`src/rtl/cpu_program_loader.sv`:
```
// Byte-stream program/data loader feeding an IMEM and a DMEM, holding the CPU in halt during a burst.
// Optional build macro LOADER_CHECKSUM_EN adds the running XOR checksum register; otherwise checksum reads 0.
module cpu_program_loader #(
   parameter int ADDR_W      = 5,
   parameter int INSTR_BYTES = 2
) (
   input  logic                       clk,
   input  logic                       reset,
   input  logic                       load,
   input  logic                       is_instruction,
   input  logic [ADDR_W-1:0]          start_address,
   input  logic [7:0]                 load_byte,
   input  logic                       load_valid,
   output logic                       load_ready,
   output logic                       cpu_halt,
   output logic                       load_done,
   output logic [ADDR_W:0]            load_count,
   output logic                       load_ovf,
   output logic                       load_partial,
   output logic [7:0]                 checksum,
   input  logic [ADDR_W-1:0]          imem_addr,
   output logic [8*INSTR_BYTES-1:0]   imem_rdata,
   input  logic [ADDR_W-1:0]          dmem_raddr,
   output logic [7:0]                 dmem_rdata,
   input  logic                       dmem_we,
   input  logic [ADDR_W-1:0]          dmem_waddr,
   input  logic [7:0]                 dmem_wdata,
   output logic                       state_dbg
);
   localparam int IW    = 8 * INSTR_BYTES;
   localparam int DEPTH = 1 << ADDR_W;
   localparam int BI_W  = (INSTR_BYTES > 1) ? $clog2(INSTR_BYTES) : 1;

   // Handshake: a byte transfers on a rising edge where load_valid and load_ready are both high;
   // load_ready never depends on load_valid, and an offered byte that is not accepted is simply lost.

   typedef enum logic {S_IDLE = 1'b0, S_LOAD = 1'b1} state_t;

   state_t            state_q, state_d;
   logic              load_q, load_d;
   logic              tgt_q, tgt_d;
   logic [ADDR_W-1:0] addr_q, addr_d;
   logic [BI_W-1:0]   idx_q, idx_d;
   logic [IW-1:0]     pack_q, pack_d;
   logic [ADDR_W:0]   count_q, count_d;
   logic              ovf_q, ovf_d;
   logic              partial_q, partial_d;
   logic              done_q, done_d;
`ifdef LOADER_CHECKSUM_EN
   logic [7:0]        checksum_q, checksum_d;
`endif

   logic [IW-1:0]     imem_mem [DEPTH];
   logic [7:0]        dmem_mem [DEPTH];
   logic [IW-1:0]     imem_rdata_q;
   logic [7:0]        dmem_rdata_q;
   logic [IW-1:0]     word_w;
   logic              ready_c, accept_c, imem_wr, ld_dmem_wr;

   assign ready_c  = (state_q == S_LOAD) && load && !count_q[ADDR_W];
   assign accept_c = load_valid && ready_c;

   always_comb begin
      state_d    = state_q;
      load_d     = load;
      tgt_d      = tgt_q;
      addr_d     = addr_q;
      idx_d      = idx_q;
      pack_d     = pack_q;
      count_d    = count_q;
      ovf_d      = ovf_q;
      partial_d  = partial_q;
      done_d     = 1'b0;
`ifdef LOADER_CHECKSUM_EN
      checksum_d = checksum_q;
`endif
      imem_wr    = 1'b0;
      ld_dmem_wr = 1'b0;
      word_w     = pack_q;
      word_w[8*int'(idx_q) +: 8] = load_byte;
      case (state_q)
         S_IDLE: begin
            if (load && !load_q) begin
               state_d    = S_LOAD;
               tgt_d      = is_instruction;
               addr_d     = start_address;
               idx_d      = '0;
               pack_d     = '0;
               count_d    = '0;
               ovf_d      = 1'b0;
               partial_d  = 1'b0;
`ifdef LOADER_CHECKSUM_EN
               checksum_d = 8'h00;
`endif
            end
         end
         S_LOAD: begin
            if (!load) begin
               // Leftover bytes of an unfinished instruction are dropped, only flagged.
               state_d   = S_IDLE;
               done_d    = 1'b1;
               partial_d = (idx_q != '0);
            end else begin
               if (load_valid && count_q[ADDR_W]) ovf_d = 1'b1;
               if (accept_c) begin
`ifdef LOADER_CHECKSUM_EN
                  checksum_d = checksum_q ^ load_byte;
`endif
                  if (tgt_q) begin
                     pack_d = word_w;
                     if (idx_q == BI_W'(INSTR_BYTES - 1)) begin
                        imem_wr = 1'b1;
                        idx_d   = '0;
                        addr_d  = addr_q + 1'b1;
                        count_d = count_q + 1'b1;
                     end else begin
                        idx_d = idx_q + 1'b1;
                     end
                  end else begin
                     ld_dmem_wr = 1'b1;
                     addr_d     = addr_q + 1'b1;
                     count_d    = count_q + 1'b1;
                  end
               end
            end
         end
         default: state_d = S_IDLE;
      endcase
   end

   always_ff @(posedge clk) begin
      if (reset) begin
         state_q    <= S_IDLE;
         load_q     <= 1'b0;
         tgt_q      <= 1'b0;
         addr_q     <= '0;
         idx_q      <= '0;
         pack_q     <= '0;
         count_q    <= '0;
         ovf_q      <= 1'b0;
         partial_q  <= 1'b0;
         done_q     <= 1'b0;
`ifdef LOADER_CHECKSUM_EN
         checksum_q <= 8'h00;
`endif
      end else begin
         state_q    <= state_d;
         load_q     <= load_d;
         tgt_q      <= tgt_d;
         addr_q     <= addr_d;
         idx_q      <= idx_d;
         pack_q     <= pack_d;
         count_q    <= count_d;
         ovf_q      <= ovf_d;
         partial_q  <= partial_d;
         done_q     <= done_d;
`ifdef LOADER_CHECKSUM_EN
         checksum_q <= checksum_d;
`endif
      end
   end

   // Loader and CPU never write DMEM in the same cycle: the loader only writes while halted.
   always_ff @(posedge clk) begin
      if (imem_wr) imem_mem[addr_q] <= word_w;
      if (ld_dmem_wr) dmem_mem[addr_q] <= load_byte;
      else if (dmem_we && !cpu_halt) dmem_mem[dmem_waddr] <= dmem_wdata;
   end

   always_ff @(posedge clk) begin
      if (reset) begin
         imem_rdata_q <= '0;
         dmem_rdata_q <= '0;
      end else begin
         imem_rdata_q <= imem_mem[imem_addr];
         dmem_rdata_q <= dmem_mem[dmem_raddr];
      end
   end

   assign load_ready   = ready_c;
   assign cpu_halt     = (state_q == S_LOAD);
   assign state_dbg    = (state_q == S_LOAD);
   assign load_done    = done_q;
   assign load_count   = count_q;
   assign load_ovf     = ovf_q;
   assign load_partial = partial_q;
   assign imem_rdata   = imem_rdata_q;
   assign dmem_rdata   = dmem_rdata_q;
`ifdef LOADER_CHECKSUM_EN
   assign checksum     = checksum_q;
`else
   assign checksum     = 8'h00;
`endif
endmodule

```
`config.mk`:
```
export PLATFORM = ihp-sg13g2
export DESIGN_NAME = cpu_program_loader
export DESIGN_NICKNAME = d
export VERILOG_FILES = /design/src/rtl/cpu_program_loader.sv
export SDC_FILE = /design/constraint.sdc
export NUM_CORES = 1
export LEC_CHECK = 0
export BUFFER_PORTS_ARGS = -buffer_cell sg13g2_buf_2
export CORE_MARGIN = 35
export CORE_UTILIZATION = 56
export DETAILED_ROUTE_END_ITERATION = 8
export GPL_TIMING_DRIVEN = 0
export PLACE_DENSITY = 0.74
export SYNTH_ARGS = -nofsm -noshare
export SYNTH_HDL_FRONTEND = slang
export SYNTH_SLANG_ARGS = --single-unit
```
`constraint.sdc`:
```
create_clock -name clk -period 2.1 [get_ports clk]
set_clock_uncertainty 0.1 [all_clocks]
set_input_delay 0.105 -clock clk [delete_from_list [all_inputs] [get_ports clk]]
set_output_delay 0.105 -clock clk [all_outputs]
set_load 0.01 [all_outputs]
```
==> Word level (Yosys, flattened, before mapping) <==
Memory sizes are Yosys's and may differ from the RTL's. A register that Yosys moved wholly into a read port is not among the register bits.
Cells that the tools add are included.
{ "word_totals": {"register_bits": 34, "ramBits": 768, "inputBits": 42, "output_inout_bits": 44, "wordCells": 94, "mem_count": 2} }
{ "memory_table": {"columns": ["memory", "words", "width", "read_ports", "rd_clocked_by_memory_dff", "write_ports", "line_no", "rtl"], "rows": [
  ["imem_mem", 32, 16, 1, 1, 1, "53", "logic [IW-1:0] imem_mem [DEPTH];"],
  ["dmem_mem", 32, 8, 1, 1, 1, "54", "logic [7:0] dmem_mem [DEPTH];"]
]} }
{ "op_classes": {"n_addsub": 4, "n_eq_ne": 7, "shifts": 2, "muxes": 52, "n_bitwise": 1, "n_reduce_logical": 16} }
{ "op_table": {"columns": ["op", "n"], "rows": [
  ["$mux W16", 4],
  ["$neg A4 Y33", 1],
  ["$shift A8 B33 Y16 const A", 1],
  ["$shiftx A8 B33 Y16", 1],
  ["$pmux W16 S2", 1],
  ["$mux W5", 6],
  ["$mux W6", 5],
  ["$mux W1", 28],
  ["$bwmux W16", 1],
  ["$pmux W6 S2", 1],
  ["$pmux W5 S2", 1],
  ["$mux W8", 1],
  ["$pmux W1 S2", 4],
  ["$reduce_and A4 Y1", 2],
  ["$reduce_or A8 Y1", 1],
  ["$add A6 B1 Y6 const B", 1],
  ["$logic_and A1 B1 Y1", 6],
  ["$ne A2 B1 Y1 const B", 3],
  ["$ne A2 B2 Y1 const B", 3],
  ["$add A5 B1 Y5 const B", 1],
  ["$reduce_and A2 Y1", 2],
  ["$logic_not A1 Y1", 3],
  ["$ne A3 B2 Y1 const B", 1],
  ["$reduce_and A3 Y1", 1],
  ["other kinds (3)", 3]
]} }

==> Logic depth before layout (Yosys ltp) <==
Gate-level depths: netlist of the first run.
{ "logic_depth": {"depth_word": 10, "mapped_depth": 10, "depth_no_buf": 5} }

==> Worst setup path before layout of the first run <==
Ideal clock, no wire load.
{ "synth_timing": {"path_kind": "register to register", "start": "register state_q, in the netlist cpu_halt", "end": "memory dmem_mem[0][0]", "setup_time_ns": 0.118, "t_arrival_ns": 1.208, "t_required_ns": 1.882, "slack_ns": 0.674, "stages_incl_launch_ff": 11, "n_path_buf": 5, "period_less_slack_ns": 1.426, "path_cell_list": "dfrbpq_1 -> buf_8 -> nor2b_2 -> buf_4 -> buf_8 -> mux2_1 -> o21ai_1 -> buf_4 -> or4_1 -> buf_8 -> mux2_1"} }
{ "synth_via": {"elab_chain_cells": 10, "word_cells_on_any_way": 17, "cone_classes": "mux (11); reduce/logical (6)"} }
{ "synth_lines": {"columns": ["element", "line_no", "rtl"], "rows": [
  ["from (decl)", "39", "state_t state_q, state_d;"],
  ["from (signal assigned)", "147", "state_q <= state_d;"],
  ["$logic_and A1 B1 Y1 (2 in a row)", "60", "assign ready_c = (state_q == S_LOAD) && load && !count_q[ADDR_W];"],
  ["$logic_and A1 B1 Y1", "61", "assign accept_c = load_valid && ready_c;"],
  ["$mux W1", "105", "if (accept_c) begin"],
  ["$mux W1", "98", "if (!load) begin"],
  ["$mux W1", "81", "case (state_q)"],
  ["$mux W1", "166", "if (ld_dmem_wr) dmem_mem[addr_q] <= load_byte;"],
  ["$mux W1 (implied by the code)", "167", "else if (dmem_we && !cpu_halt) dmem_mem[dmem_waddr] <= dmem_wdata;"],
  ["$reduce_or A8 Y1 (no source line)", null, null],
  ["$mux W8 (no source line), or another cell as far along", null, null],
  ["to (decl)", "54", null]
]} }
Several ways; a longest one is shown, not always the timed one.

==> metrics.txt, run 1 <==
unrepaired setup endpoints after global routing false; CP Capture Type flip-flop; syn_area_per_cell 22.0 um2; initial antenna violation count 0; setup violators final 4; final count of pins violating max slew 0; first-pass GRT wire length roughly 260 mm; post-synthesis compound-gate area fraction 8.48%; Yosys warning total 1; placed cells about 4400; I/O pins 86; Cells after Synth 3217; CTS Buffer Depth 3; die width 426 um; failing checks fanout limit, setup timing; TritonRoute pass-1 iters 5; Final Hold Viols 0; status complete, but fails checks; xor and xnor area share after synthesis 0.0614%; crit path kind in2reg; final worst-path setup slack -0.0743 ns; area grow syn2layout 20.7%; Final min period 2.17 ns; total grt overflow 0; worst min-delay path category in2reg; Post-Layout Cell Count between 4000 and 5000; row count 93; final worst-path cycle share 104%; top post-synthesis cells by area dfrbpq_1 57%, mux4_1 11%, mux2_1 8.1%; relative slew slack about three quarters; gpl congestion 0.539; Power per Cell Area 465 mW/mm2; total negative slack -0.131 ns; total of max-cap violations 0; CTS Buf Count 121; Fmax 0.460 GHz; Routed Antenna Nets 0; Slew @ Worst Pin 0.659 ns; CTS HTree Levels 4; clock latency on the worst-skew pair 0.35 ns; Worst Path Required roughly 2.1 ns; PortBufs 66; Yosys top cell area share 57.1%; clock slew at reported path FFs about 0.020 ns; Tapcells 0; cell area after layout between 0.08 and 0.09 mm2; largest net degree at the start of global routing 17; register area share after synthesis between 50% and 60%; CTS tree done; highest net fanout along the worst path 8; Synth Cell Area 0.0709 mm2; Setup crit start kind input port; Leakage Power 3080 nW; synth unique cells 34; Iter 0 DRT Violations around 2400; max-fanout violation count 1; initial cell density of the core approximately 57%; final wirelength 186 mm; Yosys reg bits 826; core footprint around 0.13 mm2; number of global-route vias before repair 29000; Via Count 29200; Nets about 4500; Routed WL per cell a little over 40 um; mux cell area share after synthesis a little under a fifth; die height 426 um; Total GRT Usage 12.9%; Root Buffer buf_16; Critical Path AT about 2.2 ns; die area about 0.18 mm2; Yosys top cell by area dfrbpq_1; Sink Count 826; Residual DRC 0; Placed Instance Area approximately 0.079 mm2; setup bufs post-CTS 0; worst vdd ir about 0.0077 V; share of cells above drive strength 1 between 10% and 20%; DR vias/cell 6.47; Antenna diodes 0; PnR Total Power 39.8 mW; DP HPWL 146 mm; largest family of logic cells by synthesized area multiplexers; simple-gate share of the synthesized area a little under a tenth
-- timing repair --
| item | CTS | global route |
|---|---|---|
| endpoints found under the setup margin | 159 | 224 |
| pin swaps | 3 | 2 |
| endpoints found under the hold margin | 11 | 0 |
| hold buffers | 8 | 0 |
| resized for setup | 41 | 33 |
-- cell families (layout without fill, tap and decap cells) --
group,Yosys count,after routing
compound gates,649,649
mux,511,511
buf+inv,399,854
simple gates,827,827
other cells,2,834
xor+xnor,3,3
flops,826,826
-- through the flow --
stage	util, %	hold WS, ns	worst slack [ns]
floorplan	-	0.111	0.674
global placement	62.0	0.145	0.0437
detailed placement	63.5	0.147	-1.35
CTS	68.4	0.0348	0.00125
global route	68.4	0.0269	0.000874
finish	68.4	0.0849	-0.0743
-- synthesized netlist by cell type, drive strengths merged --
| master | count |
|---|---|
| dfrbpq | 826 |
| nor2 | 394 |
| buf | 391 |
| a21oi | 376 |
| mux2 | 315 |
| o21ai | 244 |
| nand2 | 219 |
| mux4 | 196 |
| nand2b | 62 |
| nor2b | 42 |
| nor3 | 28 |
| nand3 | 25 |
| a221oi | 19 |
| and2 | 13 |
| nor4 | 13 |
| or2 | 13 |
| a22oi | 9 |
| inv | 8 |
| nand4 | 6 |
| or4 | 6 |
| or3 | 4 |
| xor2 | 3 |
| a21o | 1 |
| and3 | 1 |
| nand3b | 1 |
| tiehi | 1 |
| tielo | 1 |
-- metal layers --
metal	vias to the layer above	wire (um)	share of wire (%)	track usage, %
Metal3	1348	88200	47	22.4
Metal2	13900	83700	45	28.5
Metal4	94	12300	6.6	0.931
Metal5	-	1900	1.0	0.339
Metal1	13900	-	-	-
-- state kept, by name, indices dropped and copies added, names as in the netlist --
signal and cells:
imem_mem 512, load_partial 1, dmem_mem 256, load_count 6, load_q 1, pack_q 16, load_ovf 1, imem_rdata 16
cpu_halt 1, load_done 1, idx_q 1, dmem_rdata 8, addr_q 5, tgt_q 1
-- final cells by class --
type / instances / area (um2)
flip-flops and latches: 826 / 40500
fillers: 5458 / 39500
multi-input cells: 1990 / 25800
tie cells: 834 / 6050
clock buffers: 130 / 5900
plain buffers: 391 / 4580
repair buffers: 325 / 2710
inverters: 8 / 49.0
-- placed cells by master (no fill, tap or decap), types with 5 or more instances in the layout --
master         synthesis  routed
buf_4                103     114
dlygate4sd3_1          0       8
mux4_1               196     196
nand2b_1              62      62
a22oi_1                9       9
buf_2                120     232
buf_1                121     315
buf_16                 0     130
a221oi_1              19      19
mux2_1               315     315
nand2_1              218     217
nor4_1                 8       5
nand4_1                6       6
tielo                  1       8
nor2_1               394     394
nor4_2                 5       8
or4_1                  6       6
nand3_1               25      25
or2_1                 13      13
a21oi_1              376     376
nor3_1                28      28
and2_1                13      13
o21ai_1              244     244
nor2b_1               41      39
tiehi                  1     826
dfrbpq_1             826     826
buf_8                 47      47
inv_1                  7       7
-- critical path, cell delays in order --
cell	delay, ns
buf_4	0.11
buf_2	0.26
buf_8	0.16
buf_2	0.25
buf_2	0.26
buf_4	0.27
mux4_1	0.33
o21ai_1	0.12
nor4_1	0.33
-- path summary, 6_finish.rpt --
path | start | end | slack (ns) | cells past startpoint
max reg2reg | addr_q[4] | imem_mem[25][1] | 0.10 | 10
max | imem_addr[2] | imem_rdata[14] | -0.07 | 9
min | dmem_wdata[7] | dmem_mem[0][7] | 0.08 | 4
min reg2reg | imem_mem[5][3] | imem_mem[5][3] | 0.18 | 2
-- report_power, final --
part | switching (mW) | total, mW | internal [mW]
Combinational | 1.28 | 2.73 | 1.45
Sequential | 0.413 | 23.4 | 22.9
Clock | 4.75 | 13.7 | 8.97
No activity file was read; power rests on OpenSTA's default activity.
==> inputs of run 2 (changes only) <==
--- a/config.mk
+++ b/config.mk
@@ -7,10 +7,10 @@
 export LEC_CHECK = 0
 export BUFFER_PORTS_ARGS = -buffer_cell sg13g2_buf_2
 export CORE_MARGIN = 35
-export CORE_UTILIZATION = 56
+export CORE_UTILIZATION = 50
 export DETAILED_ROUTE_END_ITERATION = 8
 export GPL_TIMING_DRIVEN = 0
-export PLACE_DENSITY = 0.74
+export PLACE_DENSITY = 0.67
 export SYNTH_ARGS = -nofsm -noshare
 export SYNTH_HDL_FRONTEND = slang
 export SYNTH_SLANG_ARGS = --single-unit
==> constraint.sdc (replaced) <==
create_clock -name clk -period 2.76 [get_ports clk]
set_clock_uncertainty 0.1 [all_clocks]
set_input_delay 0.138 -clock clk [delete_from_list [all_inputs] [get_ports clk]]
set_output_delay 0.138 -clock clk [all_outputs]
set_load 0.01 [all_outputs]
==> run 2 against run 1 <==
The run still ends with fanout limit, setup timing unresolved. Die area up 10%. Cell area decreased by 0.22%. Sequential cell count is the same. Routed wire length increased by 2.0%. Sequential share of layout area is 0.10 points higher.
==> metrics.txt, run 2 (synthesized netlist as in run 1, its figures left out) <==
status complete, but fails checks; failing checks fanout limit, setup timing; most frequent cells in the layout 826 x dfrbpq_1, 826 x tiehi, 394 x nor2_1, 376 x a21oi_1, 363 x buf_1; setup slack, reg-to-reg 0.49 ns (+0.39 ns); Critical-path top delay cell buf_1; CTS Buf Count 121 (unchanged); share of cells above drive strength 1 10.7% (-1.2 points); final worst-path cycle share 104%; highest net fanout along the worst path 8 (unchanged); r2r worst-path depth 10 (unchanged); crit path kind in2reg; core footprint 0.139 mm2 (+11%); Iter 0 DRT Violations 2086 (-12%); area grow syn2layout 20.5%; Post-Layout Cell Count 4505 (+0.022%); clock latency on the worst-skew pair 0.36 ns (about the same); setup violators final 10 (+6); Tapcells 0 (unchanged); Sink Count 826 (unchanged); Via Count 28600 (-2.0%); Routed WL per cell 42.1 um (+2.0%); Final Hold Viols 0 (unchanged); Cell Chain, Critical Path buf_4, buf_1, buf_8, buf_1, buf_2, buf_2, mux4_1, o21ai_1, a221oi_1; Reg area 0.0405 mm2 (unchanged); Leakage Power 3950 nW (+28%); worst vdd ir 0.0106 V (+39%); Fmax between 0.3 and 0.4 GHz; max FFs per register 512 (unchanged); gpl congestion 0.529 (-1.8%); row count 98 (+5.4%); die width 447 um (+4.9%); Critical Path AT 3.00 ns (+0.79 ns); CTS HTree Levels 4 (unchanged); area occupied by multi-input gates 0.0258 mm2 (-0.17%); clock slew at reported path FFs 0.02 ns (about the same); PortBufs 66 (unchanged); Top reg by flops imem_mem; die height 447 um (+4.9%); total grt overflow 0 (unchanged); final wirelength 190 mm (+2.0%); total negative slack -0.518 ns (-0.387 ns); Setup WS pre-CTS -0.725 ns (+0.625 ns); Setup crit start kind input port; CTS Buffer Depth 3 (unchanged); # fillers 6761 (+24%); Final min period 2.88 ns; Root Buffer buf_16; largest net degree at the start of global routing 17 (unchanged); Routed Antenna Nets 0 (unchanged); Top Registers imem_mem x512, dmem_mem x256; Worst Path Required 2.87 ns (+0.73 ns); final core occ 61.3% (-7.2 points); TritonRoute pass-1 iters 7 (+2); I/O pins 86 (unchanged); die area 0.199 mm2 (+10%); placed cells 4366 (unchanged); final worst-path setup slack -0.121 ns (-0.0469 ns); Power per Cell Area 355 mW/mm2 (-24%); CP Capture Type flip-flop; worst min-delay path category in2reg; DP HPWL 150 mm (+2.9%); total of max-cap violations 0 (unchanged); initial antenna violation count 0 (unchanged); first-pass GRT wire length 263 mm (+1.9%); CTS tree done; Total GRT Usage 12.0% (-0.91 points); relative slew slack 69.6% (-4.2 points); max-fanout violation count 1 (unchanged); final count of pins violating max slew 0 (unchanged); DR vias/cell 6.34 (-2.0%); number of global-route vias before repair 29100 (+0.40%); Slew @ Worst Pin 0.763 ns (+0.104 ns); Nets 4539 (unchanged); hold depth 4 (unchanged); unrepaired setup endpoints after global routing false; CP max stage delay 0.49 ns (+0.16 ns); initial cell density of the core 50.8% (-5.8 points); Residual DRC 0 (unchanged)
==> run 2: cell count changes in the layout (fill, tap and decap cells not counted), sizes merged <==
cell / delta
antennanp: +1
==> run 2: worst paths after layout <==
path	startpoint	endpoint
setup reg to reg	idx_q	imem_mem[7][8]
hold / removal	dmem_wdata[7]	dmem_mem[0][7]
hold reg to reg	imem_mem[16][6]	imem_mem[16][6]
setup / recovery	imem_addr[2]	imem_rdata[1]
==> run 2: metal layers <==
metal | up-vias | wire [um] | global-route usage, %
Metal2 | 13700 | 87000 | 26.3
Metal4 | 33 | 9310 | 0.469
Metal5 | - | 466 | 0.0537
Metal3 | 952 | 93000 | 21.5
Metal1 | 13900 | - | -
==> run 2: stage by stage <==
| stage | total power, mW | hold WS [ns] | cell area (um2) |
|---|---|---|---|
| after floorplan | 19.2 | 0.144 | 76900 |
| after global placement | 19.8 | 0.171 | 77500 |
| after detailed placement | 19.9 | 0.176 | 79300 |
| after CTS | 30.2 | 0.0434 | 85400 |
| after global routing | 30.9 | 0.0633 | 85400 |
| final | 30.3 | 0.125 | 85400 |
==> run 2: cell type report <==
cell class,instances,area share [%]
tie cells,834,7.09
diodes,1,0.00637
repair buffers,325,3.01
multi-input cells,1990,30.2
inverters,8,0.0574
flip-flops and latches,826,47.4
plain buffers,391,5.35
clock buffers,130,6.91
==> run 2: critical path: cells and delay by family <==
family | cells | cell delay (ns)
muxes | 1 | 0.38
buffers and inverters | 6 | 1.95
AOI/OAI and AO/OA | 2 | 0.50
==> run 2: what timing repair did <==
action / CTS / global route
hold buffers: 8 / 0
pin swaps: 0 / 0
hold endpoints to repair: 11 / 0
gates resized for setup: 6 / 3
setup buffers: 0 / 0
endpoints found under the setup margin: 11 / 5
==> run 2: report_power, final <==
group          total, mW  internal [mW]  switching [mW]
registers           17.8           17.5           0.304
logic               2.07           1.10           0.972
clock network       10.5           6.83            3.64
total               30.3           25.4            4.92
==> inputs of run 3 (changes only) <==
--- a/config.mk
+++ b/config.mk
@@ -8,6 +8,7 @@
 export BUFFER_PORTS_ARGS = -buffer_cell sg13g2_buf_2
 export CORE_MARGIN = 35
 export CORE_UTILIZATION = 50
+export CTS_BUF_LIST = sg13g2_buf_4
 export DETAILED_ROUTE_END_ITERATION = 8
 export GPL_TIMING_DRIVEN = 0
 export PLACE_DENSITY = 0.67
==> run 3 against run 2 <==
The flow finishes with violations (fanout limit). First-iteration DRC count down 4.6%. Sequential share of layout area grew 1.1 points. Critical path depth is the same. Critical path type unchanged. Largest power group unchanged.
==> metrics.txt, run 3 (synthesized netlist as in run 1, its figures left out) <==
worst vdd ir 0.00551 V (-48%); Logic pwr share 8.1% (+1.3 points); TritonRoute pass-1 iters 5 (-2); internal power 21.4 mW (-16%); failing checks fanout limit; crit-path most repeated cell buf_1; CTS Buf Count 198 (+64%); cell area after layout 0.0835 mm2 (-2.2%); Nets 4648 (+2.4%); Cell Chain, Critical Path buf_4, buf_1, buf_4, buf_1, buf_2, buf_1, mux4_1, a221oi_1, a221oi_1; die width 447 um (unchanged); GRT Metal3 Usage 21.7% (+0.17 points); area grow syn2layout 17.8%; Routed WL per cell 40.7 um (-3.5%); CTS tree done; Via Count 29100 (+1.9%); first-pass GRT wire length 264 mm (+0.62%); final worst-path cycle share 98.3% (-6.0 points); die height 447 um (unchanged); Post-Layout Cell Count 4694 (+4.2%); PnR Total Power 25.9 mW (-15%); initial antenna violation count 1 (+1); DR vias/cell 6.20 (-2.2%); final core occ 59.9% (-1.3 points); Sink Count 826 (unchanged); Tapcells 0 (unchanged); total grt overflow 0 (unchanged); total negative slack 0 ns (+0.518 ns); clock slew at reported path FFs 0.04 ns (+0.02 ns); final wirelength 191 mm (+0.60%); Routed Antenna Nets 0 (unchanged); CP max stage delay 0.49 ns (about the same); Worst Path Required 3.08 ns (+0.21 ns); die area 0.199 mm2 (unchanged); Leakage Power 3960 nW (+0.24%); Residual DRC 0 (unchanged); crit path kind in2reg; max FFs per register 512 (unchanged); Slew @ Worst Pin 0.740 ns (-0.0226 ns); Placed Instance Area 0.0793 mm2 (unchanged); Clock power frac 23.5% (-11 points); placed cells 4366 (unchanged); initial cell density of the core 50.8% (unchanged); CTS HTree Levels 5 (+1); number of global-route vias before repair 29700 (+2.1%); I/O pins 86 (unchanged); status complete, but fails checks; Top reg by flops imem_mem; Fmax 0.368 GHz (+6.1%); largest net degree at the start of global routing 17 (unchanged); GR Metal4 Demand/Resource 0.531% (+0.061 points); setup violators final 0 (-10); Critical Path AT 3.04 ns (+0.04 ns); Final Hold Viols 0 (unchanged); core footprint 0.139 mm2 (unchanged); Top Registers imem_mem x512, dmem_mem x256; Power per Cell Area 310 mW/mm2 (-13%); clock latency on the worst-skew pair 0.63 ns (+0.27 ns); most frequent cells in the layout 826 x dfrbpq_1, 826 x tiehi, 394 x nor2_1, 376 x a21oi_1, 370 x buf_1; Root Buffer buf_4; share of cells above drive strength 1 12.3% (+1.6 points); CTS Buffer Depth 4 (+1); DP HPWL 150 mm (unchanged); total of max-cap violations 0 (unchanged); max-fanout violation count 1 (unchanged); Critical-path top delay cell buf_1; Total GRT Usage 12.0% (+0.058 points); CP Capture Type flip-flop; grt peak-use layer Metal2; worst min-delay path category in2reg; Setup crit start kind input port; highest net fanout along the worst path 8 (unchanged); Iter 0 DRT Violations 1991 (-4.6%); switching power 4.47 mW (-9.1%); Metal2 Use GR 26.3% (unchanged); final count of pins violating max slew 0 (unchanged); Sw Share 17.3% (+1.1 points); row count 98 (unchanged); unrepaired setup endpoints after global routing false; gpl congestion 0.529 (unchanged); relative slew slack 70.5% (+0.90 points); power share of the sequential group 68.4% (+9.8 points); PortBufs 66 (unchanged); Final min period 2.71 ns (-0.167 ns)
-- run 3: critical path: cells and delay by family --
kind,cells,cell delay [ns]
AO/OA/AOI/OAI,2,0.43
multiplexers,1,0.32
buffers and inverters,6,2.12
-- run 3: area by class of cell --
type | count | area, um2
Fill cell | 7019 | 55900
Sequential cell | 826 | 40500
Multi-Input combinational cell | 1990 | 25800
Tie cell | 834 | 6050
Buffer | 391 | 4570
Timing Repair Buffer | 357 | 3080
Clock buffer | 209 | 3030
Clock inverter | 78 | 472
Inverter | 8 | 49.0
Antenna cell | 1 | 5.44
-- run 3: final timing paths --
kind                            slack [ns]             start         endpoint  depth (start not counted)
worst max-delay path                  0.05      imem_addr[2]    imem_rdata[6]                          9
worst max register to register        0.09          cpu_halt  dmem_mem[27][5]                         13
worst min register to register        0.18   imem_mem[10][7]  imem_mem[10][7]                          2
worst min-delay path                  0.09  start_address[2]        addr_q[2]                          4
-- run 3: metal layers --
layer   part of all wire, %  wire length, um  up-vias
Metal1                    -                -    14200
Metal2                   46            87700    13900
Metal3                   49            93800      982
Metal4                  4.7             8980       34
Metal5                 0.28              534        -
-- run 3: what timing repair did --
item                                    4_1_cts  5_1_grt
hold buffers                                 38        2
endpoints found under the hold margin       150        6
endpoints found under the setup margin        4        3
setup buffers                                 0        0
gates resized for setup                       1        1
-- run 3: through the flow --
| stage | hold WS (ns) | setup WS (ns) |
|---|---|---|
| 2_1_floorplan | 0.144 | 1.33 |
| 3_3_place_gp | 0.171 | 0.702 |
| 3_5_place_dp | 0.176 | -0.725 |
| 4_1_cts | 0.00189 | 0.0936 |
| 5_1_grt | 0.00594 | 0.00622 |
| 6_report | 0.0932 | 0.0456 |
-- run 3: power by group through the flow --
stage / sequential, mW / combinational [mW] / clock (mW)
2_1_floorplan: 17.8 / 1.46 / 0
3_3_place_gp: 17.9 / 1.91 / 0
3_5_place_dp: 17.9 / 2.01 / 0
4_1_cts: 17.7 / 2.07 / 5.98
5_1_grt: 17.7 / 2.25 / 6.50
6_report: 17.7 / 2.11 / 6.08
